--- src/rtl/decoder_from_ai.sv ---
// -----------------------------------------------------------------------------
// decoder_from_ai
//
// Return path of the AI link. Waits for the AI player's turn to start, takes
// the action chosen by the AI core, checks it against the current phase and
// the player's item slots, and emits one-cycle game-controller command
// pulses that stand in for that player's key presses. Invalid actions are
// retried a limited number of times. Silence from the AI falls back to a
// default move. Silence from the game ends the turn with an error.
//
// Parameters:
//   AI_Player  which player (0/1) the AI controls; drives o_player only
//   TIMEOUT_W  width of the response/ack timer
//   TIMEOUT    cycles allowed for the AI response, and separately for the ack
//   MAX_RETRY  invalid actions tolerated per turn before the default is forced
//
// Ports:
//   clk, rst         clock; asynchronous active-high reset
//   i_start          one-cycle pulse: the AI player's turn has begun
//   i_phase_item     game is in the item phase
//   i_phase_shoot    game is in the shoot phase
//   i_state          game FSM state code (a change counts as an ack)
//   i_slot_nonempty  bit k set: AI item slot k holds an item
//   i_cmd_ack        one-cycle pulse: game consumed the command
//   i_ai_valid       AI action valid
//   i_ai_action      0-5 use slot, 6 shoot self, 7 shoot opponent, 8 end item
//   o_ai_ready       block accepts an action (high throughout WAIT_AI)
//   o_use_item       pulse: use item in slot o_item_slot
//   o_item_slot      slot index, held from one issue until the next
//   o_shoot_self     pulse: shoot self
//   o_shoot_opp      pulse: shoot opponent
//   o_end_item       pulse: leave the item phase
//   o_player         constant AI_Player (0 while in reset)
//   o_error          pulse: invalid action, or ack timeout
//   o_timeout        pulse: AI response timeout
//   o_busy           high whenever the FSM is not IDLE
// All outputs are registered.
// -----------------------------------------------------------------------------
module decoder_from_ai #(
    parameter bit                   AI_Player = 1'b0,
    parameter int                   TIMEOUT_W = 24,
    parameter logic [TIMEOUT_W-1:0] TIMEOUT   = TIMEOUT_W'(5_000_000),
    parameter int                   MAX_RETRY = 3
) (
    input  logic       clk,
    input  logic       rst,
    input  logic       i_start,
    input  logic       i_phase_item,
    input  logic       i_phase_shoot,
    input  logic [3:0] i_state,
    input  logic [5:0] i_slot_nonempty,
    input  logic       i_cmd_ack,
    input  logic       i_ai_valid,
    input  logic [3:0] i_ai_action,
    output logic       o_ai_ready,
    output logic       o_use_item,
    output logic [2:0] o_item_slot,
    output logic       o_shoot_self,
    output logic       o_shoot_opp,
    output logic       o_end_item,
    output logic       o_player,
    output logic       o_error,
    output logic       o_timeout,
    output logic       o_busy
);

    localparam int                   RETRY_W    = (MAX_RETRY > 1) ? $clog2(MAX_RETRY) : 1;
    localparam logic [RETRY_W-1:0]   RETRY_LAST = RETRY_W'(MAX_RETRY - 1);
    localparam logic [TIMEOUT_W-1:0] TIMER_LAST = TIMEOUT - TIMEOUT_W'(1);

    typedef enum logic [1:0] {
        IDLE,
        WAIT_AI,
        ISSUE,
        WAIT_ACK
    } state_t;

    typedef struct packed {
        logic use_item;
        logic shoot_self;
        logic shoot_opp;
        logic end_item;
    } pulse_t;

    typedef struct packed {
        pulse_t     pulse;
        logic [2:0] slot;
    } cmd_t;

    state_t               state_q, state_d;
    logic [TIMEOUT_W-1:0] timer_q, timer_d;
    logic [RETRY_W-1:0]   retry_q, retry_d;
    logic                 phase_item_q, phase_item_d;   // 1: item turn, 0: shoot turn
    logic [3:0]           cap_state_q, cap_state_d;
    pulse_t               pulse_q, pulse_d;
    logic [2:0]           slot_q, slot_d;
    logic                 error_q, error_d;
    logic                 timeout_q, timeout_d;
    logic                 ready_q, busy_q, player_q;

    logic                 handshake;
    logic                 phase_live;
    logic                 action_ok;
    logic [7:0]           slot_map;
    cmd_t                 ai_cmd, dflt_cmd, issue_cmd;
    logic                 issue;

    assign handshake  = i_ai_valid & ready_q;
    // The turn is abandoned as soon as the phase it was started in goes away.
    assign phase_live = phase_item_q ? i_phase_item : i_phase_shoot;
    // Widened so that any 3-bit action index selects a defined bit.
    assign slot_map   = {2'b00, i_slot_nonempty};

    // NOTE: every signal written in an always_comb gets a default first, so no
    // path through the case statements can leave it unassigned and infer a latch.
    always_comb begin
        action_ok = 1'b0;
        ai_cmd    = '0;
        dflt_cmd  = '0;
        if (i_ai_action <= 4'd5) begin
            action_ok              = phase_item_q & slot_map[i_ai_action[2:0]];
            ai_cmd.pulse.use_item  = 1'b1;
            ai_cmd.slot            = i_ai_action[2:0];
        end else if (i_ai_action == 4'd6) begin
            action_ok              = ~phase_item_q;
            ai_cmd.pulse.shoot_self = 1'b1;
        end else if (i_ai_action == 4'd7) begin
            action_ok              = ~phase_item_q;
            ai_cmd.pulse.shoot_opp = 1'b1;
        end else if (i_ai_action == 4'd8) begin
            action_ok              = phase_item_q;
            ai_cmd.pulse.end_item  = 1'b1;
        end
        if (phase_item_q) dflt_cmd.pulse.end_item  = 1'b1;
        else              dflt_cmd.pulse.shoot_opp = 1'b1;
    end

    always_comb begin
        state_d      = state_q;
        timer_d      = timer_q;
        retry_d      = retry_q;
        phase_item_d = phase_item_q;
        cap_state_d  = cap_state_q;
        pulse_d      = '0;
        slot_d       = slot_q;
        error_d      = 1'b0;
        timeout_d    = 1'b0;
        issue        = 1'b0;
        issue_cmd    = '0;

        unique case (state_q)
            IDLE: begin
                if (i_start && (i_phase_item ^ i_phase_shoot)) begin
                    phase_item_d = i_phase_item;
                    timer_d      = '0;
                    retry_d      = '0;
                    state_d      = WAIT_AI;
                end
            end

            WAIT_AI: begin
                timer_d = timer_q + TIMEOUT_W'(1);
                if (!phase_live) begin
                    state_d = IDLE;
                end else if (handshake) begin
                    if (action_ok) begin
                        issue     = 1'b1;
                        issue_cmd = ai_cmd;
                    end else if (retry_q == RETRY_LAST) begin
                        issue     = 1'b1;
                        issue_cmd = dflt_cmd;
                    end else begin
                        error_d = 1'b1;
                        retry_d = retry_q + RETRY_W'(1);
                    end
                // ">=" so an invalid action that wins the timeout cycle only
                // postpones the timeout by one cycle instead of wrapping the timer.
                end else if (timer_q >= TIMER_LAST) begin
                    timeout_d = 1'b1;
                    issue     = 1'b1;
                    issue_cmd = dflt_cmd;
                end
            end

            ISSUE: begin
                cap_state_d = i_state;
                timer_d     = '0;
                state_d     = WAIT_ACK;
            end

            WAIT_ACK: begin
                timer_d = timer_q + TIMEOUT_W'(1);
                if (i_cmd_ack || (i_state != cap_state_q)) begin
                    state_d = IDLE;
                end else if (timer_q >= TIMER_LAST) begin
                    error_d = 1'b1;
                    state_d = IDLE;
                end
            end

            default: state_d = IDLE;
        endcase

        // Command pulses are registered on entry to ISSUE, so they are high
        // exactly during the ISSUE cycle.
        if (issue) begin
            pulse_d = issue_cmd.pulse;
            slot_d  = issue_cmd.slot;
            state_d = ISSUE;
        end
    end

    // NOTE: sequential state uses non-blocking assignments so every register
    // samples the pre-edge values regardless of statement order.
    always_ff @(posedge clk or posedge rst) begin
        if (rst) begin
            state_q      <= IDLE;
            timer_q      <= '0;
            retry_q      <= '0;
            phase_item_q <= 1'b0;
            cap_state_q  <= '0;
            pulse_q      <= '0;
            slot_q       <= '0;
            error_q      <= 1'b0;
            timeout_q    <= 1'b0;
            ready_q      <= 1'b0;
            busy_q       <= 1'b0;
            player_q     <= 1'b0;
        end else begin
            state_q      <= state_d;
            timer_q      <= timer_d;
            retry_q      <= retry_d;
            phase_item_q <= phase_item_d;
            cap_state_q  <= cap_state_d;
            pulse_q      <= pulse_d;
            slot_q       <= slot_d;
            error_q      <= error_d;
            timeout_q    <= timeout_d;
            ready_q      <= (state_d == WAIT_AI);
            busy_q       <= (state_d != IDLE);
            player_q     <= AI_Player;
        end
    end

    assign o_ai_ready   = ready_q;
    assign o_use_item   = pulse_q.use_item;
    assign o_shoot_self = pulse_q.shoot_self;
    assign o_shoot_opp  = pulse_q.shoot_opp;
    assign o_end_item   = pulse_q.end_item;
    assign o_item_slot  = slot_q;
    assign o_player     = player_q;
    assign o_error      = error_q;
    assign o_timeout    = timeout_q;
    assign o_busy       = busy_q;

endmodule

--- config.mk ---
export PLATFORM = ihp-sg13g2
export DESIGN_NAME = decoder_from_ai
export DESIGN_NICKNAME = d
export VERILOG_FILES = /design/src/rtl/decoder_from_ai.sv
export SDC_FILE = /design/constraint.sdc
export NUM_CORES = 1
export LEC_CHECK = 0
export BUFFER_PORTS_ARGS = -buffer_cell sg13g2_buf_2
export CORE_UTILIZATION = 57
export CTS_CLUSTER_SIZE = 4
export DETAILED_ROUTE_END_ITERATION = 8
export GPL_ROUTABILITY_DRIVEN = 0
export HOLD_SLACK_MARGIN = 0.08
export PLACE_DENSITY = 0.81
export SLEW_MARGIN = 30
export SYNTH_ARGS = -nofsm -noshare
export SYNTH_HDL_FRONTEND = slang
export SYNTH_SLANG_ARGS = --single-unit
--- constraint.sdc ---
create_clock -name clk -period 3.4 [get_ports clk]
set_input_delay 0.68 -clock clk [delete_from_list [all_inputs] [get_ports clk]]
set_output_delay 0.68 -clock clk [all_outputs]
set_load 0.01 [all_outputs]
--- ihp-sg13g2_excerpts/config.mk ---
# From ihp-sg13g2/config.mk (excerpt)
# The design's config.mk overrides what is set with ?=.
export DONT_USE_CELLS += \
sg13g2_lgcp_1 \
sg13g2_sighold \
sg13g2_slgcp_1 \
sg13g2_dfrbp_2
export IO_PLACER_V ?= Metal2
export IO_PLACER_H ?= Metal3
export CORE_MARGIN ?= 17.5
export PLACE_DENSITY ?= 0.65
export MIN_ROUTING_LAYER    ?= Metal2
export MAX_ROUTING_LAYER    ?= Metal5
--- ihp-sg13g2_excerpts/tech.lef ---
# From ihp-sg13g2/lef/sg13g2_tech.lef (excerpt)
LAYER Metal1
  TYPE ROUTING ;
  DIRECTION HORIZONTAL ;
  PITCH 0.42 ;
  WIDTH 0.16 ;
END Metal1
LAYER Metal2
  TYPE ROUTING ;
  DIRECTION VERTICAL ;
  PITCH 0.48 ;
  WIDTH 0.20 ;
END Metal2
LAYER Metal3
  TYPE ROUTING ;
  DIRECTION HORIZONTAL ;
  PITCH 0.42 ;
  WIDTH 0.20 ;
END Metal3
LAYER Metal4
  TYPE ROUTING ;
  DIRECTION VERTICAL ;
  PITCH 0.48 ;
  WIDTH 0.20 ;
END Metal4
LAYER Metal5
  TYPE ROUTING ;
  DIRECTION HORIZONTAL ;
  PITCH 0.42 ;
  WIDTH 0.20 ;
END Metal5
# From ihp-sg13g2/lef/sg13g2_stdcell.lef (excerpt)
SITE CoreSite
  CLASS CORE ;
  SIZE 0.48 BY 3.78 ;
END CoreSite
--- ihp-sg13g2_excerpts/setRC.tcl ---
# From ihp-sg13g2/setRC.tcl (excerpt)
# kohm/um and pF/um, for estimates until the routed wires are extracted.
set_layer_rc -layer Metal2 -resistance 2.53519E-03 -capacitance 1.69121E-04
set_layer_rc -layer Metal3 -resistance 1.54329E-03 -capacitance 1.82832E-04
set_layer_rc -layer Metal4 -resistance 6.31424E-04 -capacitance 1.66454E-04
set_layer_rc -layer Metal5 -resistance 6.84051E-04 -capacitance 8.57431E-05
set_wire_rc -signal -resistance 2.07259E-03 -capacitance 1.73072E-04
set_wire_rc -clock -resistance 2.48603E-03 -capacitance 1.44812E-04
--- ihp-sg13g2_excerpts/cells.lib ---
/* Excerpt of the cell library that the flow read, with its values unchanged. Cells: for some kinds
   of gate, the type with the most total area after synthesis of run 1. It also covers part of the
   worst setup path after synthesis of run 1. Some of that path's arcs have their delay table, in
   full. Of an arc's conditions, only those that set its delay on the path are kept. Further tables
   are examples, with their first few index points only. Everything else is left out. */
/* ihp-sg13g2/lib/sg13g2_stdcell_typ_1p20V_25C.lib */
library (sg13g2_stdcell_typ_1p20V_25C) {
  delay_model : table_lookup;
  capacitive_load_unit (1,pf);
  leakage_power_unit : "1pW";
  time_unit : "1ns";
  voltage_unit : "1V";
  nom_temperature : 25;
  nom_voltage : 1.2;
  operating_conditions (sg13g2_stdcell_typ_1p20V_25C) {
    process : 1;
    temperature : 25;
    voltage : 1.2;
  }
  lu_table_template (TIMING_DELAY_7x7ds1) {
    variable_1 : input_net_transition;
    variable_2 : total_output_net_capacitance;
  }
  power_lut_template (passive_POWER_7x1ds1) {
    variable_1 : input_transition_time;
  }
  cell (sg13g2_dfrbpq_1) {
    area : 48.9888;
    cell_leakage_power : 510.516;
    pin (Q) {
      direction : "output";
      function : "IQ";
      max_capacitance : 0.3;
    }
    pin (CLK) {
      direction : "input";
      capacitance : 0.00276968;
      internal_power () {
        rise_power (passive_POWER_7x1ds1) {
          index_1 ("0.0186, 0.0966");
          values ( \
            "0.0110468, 0.0106605" \
          );
        }
      }
    }
    pin (D) {
      direction : "input";
      capacitance : 0.00141962;
    }
    pin (RESET_B) {
      direction : "input";
      capacitance : 0.00508666;
    }
    ff (IQ,IQN) {
      clear : "RESET_B'";
      clocked_on : "CLK";
      next_state : "D";
    }
  }
  cell (sg13g2_mux4_1) {
    area : 38.1024;
    pin (X) {
      direction : "output";
      function : "(A0*(!S0*!S1))+(A1*(S0*!S1))+(A2*(!S0*S1))+(A3*(S0*S1))";
      max_capacitance : 0.3;
      timing () {
        related_pin : "S0";
        timing_sense : negative_unate;
        timing_type : combinational;
        when : "(A2 * !A3 * S1)";
        cell_rise (TIMING_DELAY_7x7ds1) {
          index_1 ("0.0186, 0.0966, 0.174, 0.3294, 0.6408, 1.263, 2.5074");
          index_2 ("0.001, 0.0234, 0.039, 0.0648, 0.108, 0.18, 0.3");
          values ( \
            "0.175779, 0.256402, 0.301511, 0.373926, 0.494211, 0.694209, 1.02728", \
            "0.21308, 0.294029, 0.338883, 0.411314, 0.532334, 0.731548, 1.06431", \
            "0.238237, 0.318773, 0.363891, 0.436381, 0.556708, 0.756573, 1.09035", \
            "0.275811, 0.356416, 0.401294, 0.473722, 0.594029, 0.793962, 1.12679", \
            "0.329027, 0.40965, 0.454814, 0.527097, 0.647316, 0.847113, 1.1798", \
            "0.400326, 0.482234, 0.526959, 0.59931, 0.719753, 0.919616, 1.25221", \
            "0.490342, 0.573973, 0.618512, 0.691125, 0.811876, 1.01172, 1.34459" \
          );
        }
      }
    }
    pin (A0) {
      direction : "input";
      capacitance : 0.0027824;
    }
    pin (A1) {
      direction : "input";
      capacitance : 0.00275974;
    }
    pin (A2) {
      direction : "input";
      capacitance : 0.00278105;
    }
    pin (A3) {
      direction : "input";
      capacitance : 0.00284281;
    }
    pin (S0) {
      direction : "input";
      capacitance : 0.00824878;
    }
    pin (S1) {
      direction : "input";
      capacitance : 0.00501805;
    }
  }
  cell (sg13g2_nand2b_1) {
    area : 9.072;
    pin (Y) {
      direction : "output";
      function : "!(!A_N*B)";
      max_capacitance : 0.3;
      timing () {
        related_pin : "A_N";
        timing_sense : positive_unate;
        timing_type : combinational;
        cell_rise (TIMING_DELAY_7x7ds1) {
          index_1 ("0.0186, 0.0966, 0.174, 0.3294, 0.6408, 1.263, 2.5074");
          index_2 ("0.001, 0.0234, 0.039, 0.0648, 0.108, 0.18, 0.3");
          values ( \
            "0.0520899, 0.117563, 0.161084, 0.23316, 0.35317, 0.5536, 0.887144", \
            "0.0854411, 0.151485, 0.195193, 0.267197, 0.387421, 0.587662, 0.921631", \
            "0.106475, 0.173123, 0.216762, 0.288729, 0.409, 0.609352, 0.943071", \
            "0.136113, 0.205001, 0.248552, 0.320037, 0.440378, 0.640785, 0.97438", \
            "0.176159, 0.251246, 0.294552, 0.365985, 0.48575, 0.68581, 1.01954", \
            "0.230913, 0.318409, 0.361631, 0.432675, 0.552261, 0.75204, 1.08467", \
            "0.301708, 0.409804, 0.456663, 0.529058, 0.649462, 0.848381, 1.18183" \
          );
        }
      }
    }
    pin (A_N) {
      direction : "input";
      capacitance : 0.00224218;
    }
    pin (B) {
      direction : "input";
      capacitance : 0.00302537;
    }
  }
  cell (sg13g2_nor4_1) {
    area : 10.8864;
    pin (Y) {
      direction : "output";
      function : "!(A+B+C+D)";
      max_capacitance : 0.3;
      timing () {
        related_pin : "D";
        timing_sense : negative_unate;
        timing_type : combinational;
        cell_rise (TIMING_DELAY_7x7ds1) {
          index_1 ("0.0186, 0.0966, 0.174, 0.3294, 0.6408, 1.263, 2.5074");
          index_2 ("0.001, 0.0234, 0.039, 0.0648, 0.108, 0.18, 0.3");
          values ( \
            "0.0712824, 0.340684, 0.524092, 0.827121, 1.33399, 2.17858, 3.58569", \
            "0.0957404, 0.36616, 0.550425, 0.854404, 1.36177, 2.2068, 3.61504", \
            "0.114737, 0.393262, 0.577371, 0.881373, 1.38924, 2.23396, 3.64324", \
            "0.142229, 0.450934, 0.636209, 0.939482, 1.44672, 2.29249, 3.70033", \
            "0.181979, 0.553765, 0.752806, 1.06226, 1.56895, 2.41377, 3.82111", \
            "0.239627, 0.705366, 0.941185, 1.28362, 1.81035, 2.65385, 4.05714", \
            "0.326447, 0.919395, 1.21411, 1.62979, 2.23262, 3.13332, 4.55137" \
          );
        }
      }
    }
    pin (A) {
      direction : "input";
      capacitance : 0.00298675;
    }
    pin (B) {
      direction : "input";
      capacitance : 0.003003;
    }
    pin (C) {
      direction : "input";
      capacitance : 0.00297233;
    }
    pin (D) {
      direction : "input";
      capacitance : 0.00283259;
    }
  }
  cell (sg13g2_o21ai_1) {
    area : 9.072;
    cell_leakage_power : 126.64;
    pin (Y) {
      direction : "output";
      function : "!((A1+A2)*B1)";
      max_capacitance : 0.3;
    }
    pin (A1) {
      direction : "input";
      capacitance : 0.00337155;
    }
    pin (A2) {
      direction : "input";
      capacitance : 0.0033406;
    }
    pin (B1) {
      direction : "input";
      capacitance : 0.00320963;
    }
  }
  cell (sg13g2_xnor2_1) {
    area : 14.5152;
    cell_leakage_power : 194.767;
    pin (Y) {
      direction : "output";
      function : "!(A^B)";
      max_capacitance : 0.3;
    }
    pin (A) {
      direction : "input";
      capacitance : 0.00562179;
    }
    pin (B) {
      direction : "input";
      capacitance : 0.00508831;
    }
  }
}
## Yosys cells after proc, flatten, opt, wreduce, memory -nomap -nowiden

Cells that the tools add are included.
Widths: inputs -> output; s select.

| storage, ports and cells | value |
|---|---|
| output and inout bits | 12 |
| word-level logic and storage cells | 98 |
| latch bits | 0 |
| ROM bits | 0 |
| memories kept | 0 |
| register bits after elaboration | 44 |
| memory bits (writable) | 0 |

| cells by class | value |
|---|---|
| bitwise logic cells | 4 |
| multiplexer cells | 53 |
| multiply operators | 0 |
| reductions and logical operators | 8 |
| $add $sub $neg | 2 |
| $lt $le $gt $ge | 3 |
| divide/modulo/power cells | 0 |
| shift operators | 0 |
| equal/unequal tests | 14 |

Operator list:

| kind | count |
|---|---|
| $pmux 24 s3 | 1 |
| $mux 7 | 4 |
| $mux 1 | 27 |
| $add 24x1->24 const B | 1 |
| $ge 24x23->1 const B | 1 |
| $mux 24 | 1 |
| $mux 2 | 11 |
| $mux 5 | 2 |
| $ne 2x2->1 const B | 5 |
| $eq 4x3->1 const B | 2 |
| $pmux 2 s4 | 1 |
| $eq 2x2->1 const B | 3 |
| $mux 3 | 2 |
| $reduce_and 6->1 | 1 |
| $eq 2x1->1 const B | 2 |
| $eq 4x4->1 const B | 1 |
| $le 4x3->1 const B | 1 |
| $lt 3x4->1 const B | 1 |
| $mux 4 | 1 |
| $ne 4x4->1 | 1 |
| $pmux 2 s2 | 1 |
| $reduce_bool 2->1 | 2 |
| $bmux 1 s3 | 1 |
| $add 2x1->2 const B | 1 |
| 9 further kinds | 10 |

## Logic depth before layout (Yosys ltp)

Gate-level depths: netlist of run 1.

| logic depth | value |
|---|---|
| depth after elaboration | 11 |
| depth in mapped cells | 7 |
| depth with buffers taken out | 6 |

## Worst setup path after synthesis of run 1

OpenSTA, ideal clock, no wires.

| timing path | value |
|---|---|
| path type | in2reg |
| start | input i_ai_action[0] |
| end | register state_q[1] |
| setup time | 0.122 ns |
| data arrival time | 1.621 ns |
| stages | 6 |
| buffers on the path | 0 |
| setup slack | 1.658 ns |
| cells stage by stage | mux4_1 > nor2_1 > nor4_1 > nor4_1 > nor3_1 > nand2b_1 |

| between the ends | value |
|---|---|
| cells in the longest elaborated chain, start to end | 10 |

RTL lines:

| item | RTL line | RTL |
|---|---|---|
| from (decl) | 54 | `input logic [3:0] i_ai_action,` |
| $eq 4x4->1 | 130 | `end else if (i_ai_action == 4'd8) begin` |
| $mux 1 | 130 |  |
| $mux 1 | 127 | `end else if (i_ai_action == 4'd7) begin` |
| $mux 1 | 124 | `end else if (i_ai_action == 4'd6) begin` |
| $mux 1 * | 120 | `if (i_ai_action <= 4'd5) begin` |
| $mux 1 * | 166 | `if (action_ok) begin` |
| $mux 1 * | 165 | `end else if (handshake) begin` |
| $mux 1 * | 163 | `if (!phase_live) begin` |
| $mux 1 * | 151 | `unique case (state_q)` |
| $mux 2 * | 206 | `if (issue) begin` |
| named net state_d[1] | 90 | `state_t state_q, state_d;` |
| to (signal assigned) | 230 | `state_q <= state_d;` |
| to (decl) | 90 |  |

The timed path passes the listed nets; every way through them passes the cells marked *. The select of a mux whose other input is x is not followed.
A chain may end at the register's enable or synchronous reset.

## Final worst setup path of run 1

| timing path | value |
|---|---|
| start | register timer_q[0] |
| end | register timer_q[23] |

| between the ends | value |
|---|---|
| cells in the longest elaborated chain, start to end | 2 |

RTL lines:

| item | RTL line | RTL |
|---|---|---|
| from (decl) | 91 | `logic [TIMEOUT_W-1:0] timer_q, timer_d;` |
| from (signal assigned) | 231 | `timer_q <= timer_d;` |
| $add 24x1->24 | 162, 192 |  |
| $pmux 24 s3 | 151 |  |

No other way between the ends.

## Cells and area after synthesis of run 1, for the excerpt's cell types

Cells by type:

| cell type | count | area (um^2) |
|---|---|---|
| dfrbpq_1 | 44 | 2155.5 |
| xnor2_1 | 14 | 203.2 |
| o21ai_1 | 21 | 190.5 |
| nor4_1 | 8 | 87.1 |
| nand2b_1 | 5 | 45.4 |
| mux4_1 | 1 | 38.1 |
| other types (23) | 176 | 1605.4 |
| all cells | 269 | 4325.2 |

## Worst setup path after synthesis of run 1, arc by arc

OpenSTA, ideal clock, no wires.

| start of the path | value |
|---|---|
| path type | in2reg |
| arrival at the input port | 0.6800 ns |

Arcs:

| cell type | arc | edge in and out | input slew (ns) | load (pF) | cell delay (ns) | output arrival (ns) |
|---|---|---|---|---|---|---|
| mux4_1 | S0->X | fall->rise | 0.0000 | 0.0030 | 0.1740 | 0.8540 |
| nor2_1 | B->Y | rise->fall | 0.0353 | 0.0027 | 0.0309 | 0.8850 |
| nor4_1 | D->Y | fall->rise | 0.0197 | 0.0149 | 0.2391 | 1.1241 |
| nor4_1 | B->Y | rise->fall | 0.3060 | 0.0030 | 0.1153 | 1.2393 |
| nor3_1 | A->Y | fall->rise | 0.0784 | 0.0188 | 0.2556 | 1.4950 |
| nand2b_1 | A_N->Y | rise->rise | 0.2697 | 0.0014 | 0.1260 | 1.6209 |

| end of the path | value |
|---|---|
| data arrival time | 1.6209 ns |
| data required time | 3.2785 ns |
| setup slack | 1.6576 ns |

==> results of run 1 <==
==> worst max-delay path by stage <==
stage,start,endpoint,slack [ns],cells past startpoint
floorplan,i_ai_action[0],state_q[1]$_DFF_PP0_,1.66,6
CTS,timer_q[0]$_DFFE_PP0P_,timer_q[23]$_DFFE_PP0P_,1.50,6
global placement,i_ai_action[0],state_q[1]$_DFF_PP0_,1.37,7
finish,timer_q[0]$_DFFE_PP0P_,timer_q[23]$_DFFE_PP0P_,1.48,6
detailed placement,i_ai_action[0],state_q[1]$_DFF_PP0_,1.34,7
global route,timer_q[0]$_DFFE_PP0P_,timer_q[23]$_DFFE_PP0P_,1.25,6
==> stage by stage <==
step                cells  hold WS [ns]  util (%)
floorplan             269         0.290         -
global placement      307         0.291      64.8
detailed placement    307         0.289      64.8
CTS                   320         0.302      66.9
global route          320         0.321      66.9
finish                320         0.304      66.9
==> power by group <==
part	total, mW	internal (mW)	switching, mW
Sequential	0.860	0.817	0.0432
Combinational	0.275	0.114	0.161
Clock	0.217	0.101	0.117
Total	1.35	1.03	0.321
==> cell families after synthesis <==
family	synth area share (%)
and+or+nand+nor	24.1
DFF	49.8
AOI/OAI and AO/OA	9.60
buffers and inverters	4.53
xor gates and xnor gates	6.71
muxes	5.08
other	0.168
==> flip-flops by register name, summed over array words and instances, names as in the netlist <==
name / cells
o_item_slot: 3
cap_state_q: 4
state_q: 2
o_shoot_self: 1
o_error: 1
retry_q: 2
phase_item_q: 1
o_ai_ready: 1
o_end_item: 1
o_busy: 1
o_shoot_opp: 1
o_timeout: 1
o_use_item: 1
timer_q: 24
==> cells in the mapped netlist (all sizes together) <==
cell type	count	area (um2)
and2	4	36.3
xnor2	14	203
a21o	3	38.1
nor2b	6	54.4
mux4	1	38.1
or2	7	67.1
tielo	1	7.26
a221oi	1	14.5
buf	6	43.5
inv	28	152
nor4	9	109
nand3	9	81.6
mux2	10	181
nand2	25	181
nand2b	5	45.4
a21oi	7	63.5
a22oi	10	108
nand4	8	87.1
nor2	25	181
o21ai	21	191
or3	2	25.4
nand3b	2	25.4
xor2	6	87.1
nor3	14	134
dfrbpq	44	2160
and3	1	12.7
==> critical path, delay by kind of cell (launching register included) <==
family	cells	cell delay, ns
AO/OA/AOI/OAI	1	0.04
multiplexers	1	0.21
flip-flops	1	0.24
AND/OR/NAND/NOR	4	1.30
==> layer usage <==
layer | routed length (um) | vias up | GRT usage [%]
Metal2 | 3570 | 872 | 16.2
Metal3 | 3150 | 45 | 11.7
Metal4 | 161 | 0 | 0
Metal5 | 0 | - | 0
Metal1 | - | 1051 | -
==> final cells by class <==
class,count,area (um2)
clock buffers,9,131
clock inverters,4,21.8
fillers,363,2380
inverters,28,152
multi-input cells,190,1970
flip-flops and latches,44,2160
tie cells,1,7.26
repair buffers,44,376
==> insert_results.sql, run 1 <==
INSERT INTO impl_metrics (metric_group, metric, value, unit) VALUES
('outcome', 'outcome', 'completed', ''),
('worst_hold_path', 'hold_class', 'flip-flop to flip-flop', ''),
('critical_path', 'critical_path_required', '3.50', 'ns'),
('routing', 'drt-wirelength-per-cell', '21.5', 'um'),
('placed_design', 'placed_cell_area', '0.00466', 'mm2'),
('routing', 'drcViolationCount', '0', ''),
('die', 'dieHeight', '122', 'um'),
('synthesis', 'postSynthRegisterBits', '44', ''),
('worst_hold_path', 'min_path_cells', '2', ''),
('critical_path', 'critical-path-max-stage-delay', '0.42', 'ns'),
('placed_design', 'pre_cts_slack', '1.34', 'ns'),
('layout', 'finalInstanceArea', '0.00481', 'mm2'),
('die', 'core', '0.00719', 'mm2'),
('die', 'num_tap_cells', '0', ''),
('critical_path', 'critical_path.max_fanout', '7', ''),
('synthesis', 'post_synth_inst_count', '269', ''),
('die', 'chipWidth', '122', 'um'),
('timing', 'timing_max_transition_violations_final', '0', ''),
('critical_path', 'r2r_end', 'timer_q[23]$_DFFE_PP0P_', ''),
('synthesis', 'synth.avg_cell_area', '16.1', 'um2'),
('clocking', 'postCtsSetupBuffers', '0', ''),
('timing', 'min_tclk_post_route', '1.92', 'ns'),
('timing', 'timing.final.ws_setup', '1.48', 'ns'),
('die', 'top_level_ports', '33', ''),
('global_route', 'antenna_found_initial', '0', ''),
('routing', 'drt_pass1_iterations', '4', ''),
('timing', 'final.setup.tns', '0', 'ns'),
('power_and_ir_drop', 'total_power_per_unit_cell_area', '281', 'mW/mm2'),
('worst_hold_path', 'timing.hold.worst.start', 'o_item_slot[1]$_DFFE_PP0P_', ''),
('clocking', 'cts_resized', '0', ''),
('critical_path', 'crit_arrival', '2.02', 'ns'),
('timing', 'final-setup-viol-count', '0', ''),
('layout', 'layout.cells.most_common', 'dfrbpq_1', ''),
('power_and_ir_drop', 'ir_drop', '2.99', 'mV'),
('power_and_ir_drop', 'p_leak', '169', 'nW'),
('synthesis', 'post_synthesis_instance_area', '0.00433', 'mm2'),
('routing', 'vias', '1968', ''),
('critical_path', 'criticalPathCategory', 'flip-flop to flip-flop', ''),
('clocking', 'cts_tree', 'built', ''),
('global_route', 'grt_start_max_net_pins', '9', ''),
('timing', 'maxClockFrequency', '520', 'MHz'),
('critical_path', 'cp_common_cell', 'nand4_1', ''),
('critical_path', 'worst_r2r_startpoint', 'timer_q[0]$_DFFE_PP0P_', ''),
('die', 'start_util', '60.2', '%'),
('synthesis', 'postSynthNetCount', '290', ''),
('timing', 'finalHoldViolCount', '0', ''),
('critical_path', 'startpoint_type', 'flip-flop', ''),
('die', 'dieArea', '0.0149', 'mm2'),
('die', 'number_of_placement_rows', '22', ''),
('clocking', 'htree_levels', '3', ''),
('layout', 'layout.nets', '339', ''),
('clocking', 'clock-root-buffer', 'buf_4', ''),
('global_route', 'grt_pass1_wl', '11500', 'um'),
('layout', 'most_frequent_cells_in_the_layout', 'dfrbpq_1, inv_1, buf_2', ''),
('timing', 'fin_crit_sh', '56.5', '%'),
('routing', 'initial_drc_count', '67', ''),
('critical_path', 'end_kind', 'flip-flop', ''),
('critical_path', 'regToRegSetupSlack', '1.48', 'ns'),
('timing', 'rsz0062_at_grt', 'no', ''),
('synthesis', 'synth-seq-area-share', '49.8', '%'),
('synthesis', 'synth.distinct_cells', '29', ''),
('timing', 'fanout_violations', '0', ''),
('placed_design', 'place.detailed.hpwl', '5310', 'um'),
('routing', 'vias_per_cell', '6.15', ''),
('run', 'max_cap_viol_count', '0', ''),
('timing', 'timing_worst_slew_pin_value', '0.395', 'ns'),
('global_route', 'overflow', '0', ''),
('global_route', 'grt_pass1_vias', '2000', ''),
('routing', 'finalWirelength', '6890', 'um'),
('clocking', 'cts_made_buffers', '9', ''),
('timing', 'slew_headroom', '84.2', '%');
(Power assumes the default switching activity.)
==> run 2: changes to the inputs <==
- CORE_UTILIZATION: 57 -> 52
- PLACE_DENSITY: 0.81 -> 0.77
- clock period: 3.4 -> 1.7 ns (I/O delays scaled with it)
==> run 2 against run 1 <==
  * Power grew 100%
  * Die area grew 6.8%
  * Largest cell class unchanged
  * Non-clock buffer count increased by 5
  * Fmax rose by 28%
  * Sequential power grew 100%
  * Via count decreased by 1.9%
  * Design area is 0.87% higher
  * Clock power up 98%
  * Count of clock-buffer cells in the layout stayed put
  * Clock skew increased by 0.0014 ns
  * Sequential share of layout area down 0.39 points
==> insert_results.sql, run 2 (same netlist as run 1, synthesis figures left out) <==
INSERT INTO impl_metrics (metric_group, metric, value, unit) VALUES
('die', 'chipWidth', '126', 'um'),
('critical_path', 'critical_path_required', '1.81', 'ns'),
('routing', 'vias_per_cell', '5.94', ''),
('power_and_ir_drop', 'cell_internal_power', '2.07', 'mW'),
('die', 'core', '0.00789', 'mm2'),
('worst_hold_path', 'min_path_cells', '2', ''),
('power_and_ir_drop', 'ir_drop', '7.16', 'mV'),
('die', 'number_of_placement_rows', '23', ''),
('global_route', 'grt_pass1_wl', '12000', 'um'),
('worst_hold_path', 'min_delay_worst_endpoint', 'o_shoot_self$_DFF_PP0_', ''),
('timing', 'min_tclk_post_route', '1.51', 'ns'),
('clocking', 'clkSlewWorstSetupHoldPaths', '0.04', 'ns'),
('critical_path', 'regToRegSetupSlack', '0.19', 'ns'),
('timing', 'rsz0062_at_grt', 'no', ''),
('clocking', 'cts_made_buffers', '9', ''),
('critical_path', 'critical_path_buf_inv_count', '1', ''),
('timing', 'finalHoldViolCount', '0', ''),
('routing', 'ant_nets', '0', ''),
('worst_hold_path', 'hold_class', 'primary input to flip-flop', ''),
('timing', 'maxClockFrequency', '664', 'MHz'),
('routing', 'drcViolationCount', '0', ''),
('die', 'dieArea', '0.0159', 'mm2'),
('power_and_ir_drop', 'power.switching_fraction', '23.8', '%'),
('timing', 'timing_worst_slew_pin_value', '0.293', 'ns'),
('clocking', 'cts_buffer_depth', '2', ''),
('critical_path', 'end_kind', 'flip-flop', ''),
('clocking', 'postCtsSetupBuffers', '0', ''),
('global_route', 'grt_pass1_vias', '2044', ''),
('clocking', 'htree_levels', '3', ''),
('power_and_ir_drop', 'total_power_per_unit_cell_area', '560', 'mW/mm2'),
('timing', 'final.setup.tns', '0', 'ns'),
('critical_path', 'startpoint_type', 'flip-flop', ''),
('critical_path', 'r2r_end', 'timer_q[20]$_DFFE_PP0P_', ''),
('critical_path', 'crit_arrival', '1.62', 'ns'),
('layout', 'max_flop_register', 'timer_q', ''),
('critical_path', 'worst_r2r_startpoint', 'timer_q[0]$_DFFE_PP0P_', ''),
('run', 'max_cap_viol_count', '0', ''),
('layout', 'drive_above_1_share', '14.5', '%'),
('power_and_ir_drop', 'power_frac_clock', '15.8', '%'),
('layout', 'most_frequent_cells_in_the_layout', 'dfrbpq_1, buf_2, inv_1', ''),
('power_and_ir_drop', 'combinationalPowerShare', '20.9', '%'),
('timing', 'slew_headroom', '88.3', '%'),
('placed_design', 'io_buffer_count', '31', ''),
('timing', 'final-setup-viol-count', '0', ''),
('routing', 'initial_drc_count', '144', ''),
('clocking', 'clock-sinks', '44', ''),
('critical_path', 'crit_path_top_delay_cell', 'dfrbpq_1', ''),
('power_and_ir_drop', 'power.net_switching', '0.648', 'mW'),
('timing', 'clock-skew-final', '0.00925', 'ns'),
('critical_path', 'crit_family', 'simple AND/OR/NAND/NOR gates', ''),
('global_route', 'track_usage', '6.72', '%'),
('clocking', 'holdBufCountCts', '0', ''),
('timing', 'fin_crit_sh', '88.6', '%'),
('global_route', 'overflow', '0', ''),
('clocking', 'clock-root-buffer', 'buf_4', ''),
('critical_path', 'criticalPathCategory', 'flip-flop to flip-flop', ''),
('outcome', 'outcome', 'completed', ''),
('routing', 'drt_pass1_iterations', '4', ''),
('critical_path', 'cp_cell_sequence', 'nand4_1 -> nor4_2 -> nand4_1 -> buf_1 -> nor3_2 -> nand3_1 -> mux2_1', ''),
('clocking', 'clock_latency', '0.24', 'ns'),
('worst_hold_path', 'timing.hold.worst.start', 'i_ai_action[0]', ''),
('power_and_ir_drop', 'p_leak', '210', 'nW'),
('die', 'top_level_ports', '33', ''),
('global_route', 'antenna_found_initial', '0', ''),
('power_and_ir_drop', 'total_power', '2.72', 'mW'),
('power_and_ir_drop', 'sequentialPowerShare', '63.3', '%'),
('placed_design', 'place.detailed.hpwl', '5590', 'um'),
('global_route', 'grt_start_max_net_pins', '9', ''),
('layout', 'layout.nets', '344', ''),
('critical_path', 'cp_common_cell', 'nand4_1', ''),
('routing', 'vias', '1930', ''),
('layout', 'areaGrowthSynthToFinish', '12.2', '%'),
('die', 'start_util', '54.8', '%'),
('clocking', 'cts_resized', '0', ''),
('timing', 'timing_max_transition_violations_final', '0', ''),
('die', 'dieHeight', '126', 'um'),
('timing', 'fanout_violations', '0', ''),
('critical_path', 'r2r_cells', '7', ''),
('critical_path', 'critical-path-max-stage-delay', '0.24', 'ns'),
('layout', 'layout.cells.most_common', 'dfrbpq_1', ''),
('routing', 'drt-wirelength-per-cell', '22.0', 'um'),
('critical_path', 'critical_path.max_fanout', '6', ''),
('die', 'num_tap_cells', '0', ''),
('layout', 'diodes', '0', ''),
('routing', 'finalWirelength', '7150', 'um'),
('clocking', 'cts_tree', 'built', ''),
('layout', 'flip_flop_count_of_the_largest_register_all_copies_and_words_added', '24', '');
run 2: changes by cell type in the layout (fill, tap and decap cells not counted):
cell | previous run | this run
buf_1 | 13 | 15
buf_2 | 31 | 34
run 2: final cells by class:
type,instances,area [um2]
repair buffers,49,417
inverters,28,152
clock buffers,9,131
flip-flops and latches,44,2160
tie cells,1,7.26
multi-input cells,190,1970
fillers,421,3040
clock inverters,4,21.8
run 2: routing by layer:
metal   GRT usage (%)  routed length [um]  vias to the layer above
Metal1              -                   -                     1056
Metal2           17.7                3890                      841
Metal3           10.1                3120                       33
Metal4              0                 132                        0
Metal5              0                   0                        -
run 2: worst max-delay path by stage:
| stage | from | end | slack [ns] | cells past startpoint |
|---|---|---|---|---|
| 3_5_place_dp | timer_q[0]$_DFFE_PP0P_ | timer_q[23]$_DFFE_PP0P_ | 0.20 | 7 |
| 2_1_floorplan | timer_q[0]$_DFFE_PP0P_ | timer_q[23]$_DFFE_PP0P_ | 0.14 | 6 |
| 4_1_cts | timer_q[0]$_DFFE_PP0P_ | timer_q[20]$_DFFE_PP0P_ | 0.19 | 7 |
| 6_report | timer_q[0]$_DFFE_PP0P_ | timer_q[20]$_DFFE_PP0P_ | 0.19 | 7 |
| 3_3_place_gp | timer_q[0]$_DFFE_PP0P_ | timer_q[23]$_DFFE_PP0P_ | 0.23 | 7 |
| 5_1_grt | timer_q[0]$_DFFE_PP0P_ | state_q[1]$_DFF_PP0_ | 0.004 | 7 |
run 2: power by group through the flow:
stage / combinational, mW / sequential (mW) / clock, mW
3_3_place_gp: 0.558 / 1.73 / 0
3_5_place_dp: 0.570 / 1.74 / 0
6_report: 0.567 / 1.72 / 0.429
2_1_floorplan: 0.376 / 1.73 / 0
4_1_cts: 0.569 / 1.72 / 0.445
5_1_grt: 0.637 / 1.74 / 0.485
run 2: metrics by stage:
stage,instance area [um2],worst slack [ns],cells,hold WS [ns],utilization [%]
5_1_grt,4850,0.00441,325,0.263,61.5
4_1_cts,4850,0.185,325,0.271,61.5
6_report,4850,0.193,325,0.284,61.5
3_3_place_gp,4700,0.233,312,0.297,59.6
3_5_place_dp,4700,0.196,312,0.288,59.6
2_1_floorplan,4330,0.137,269,0.290,-
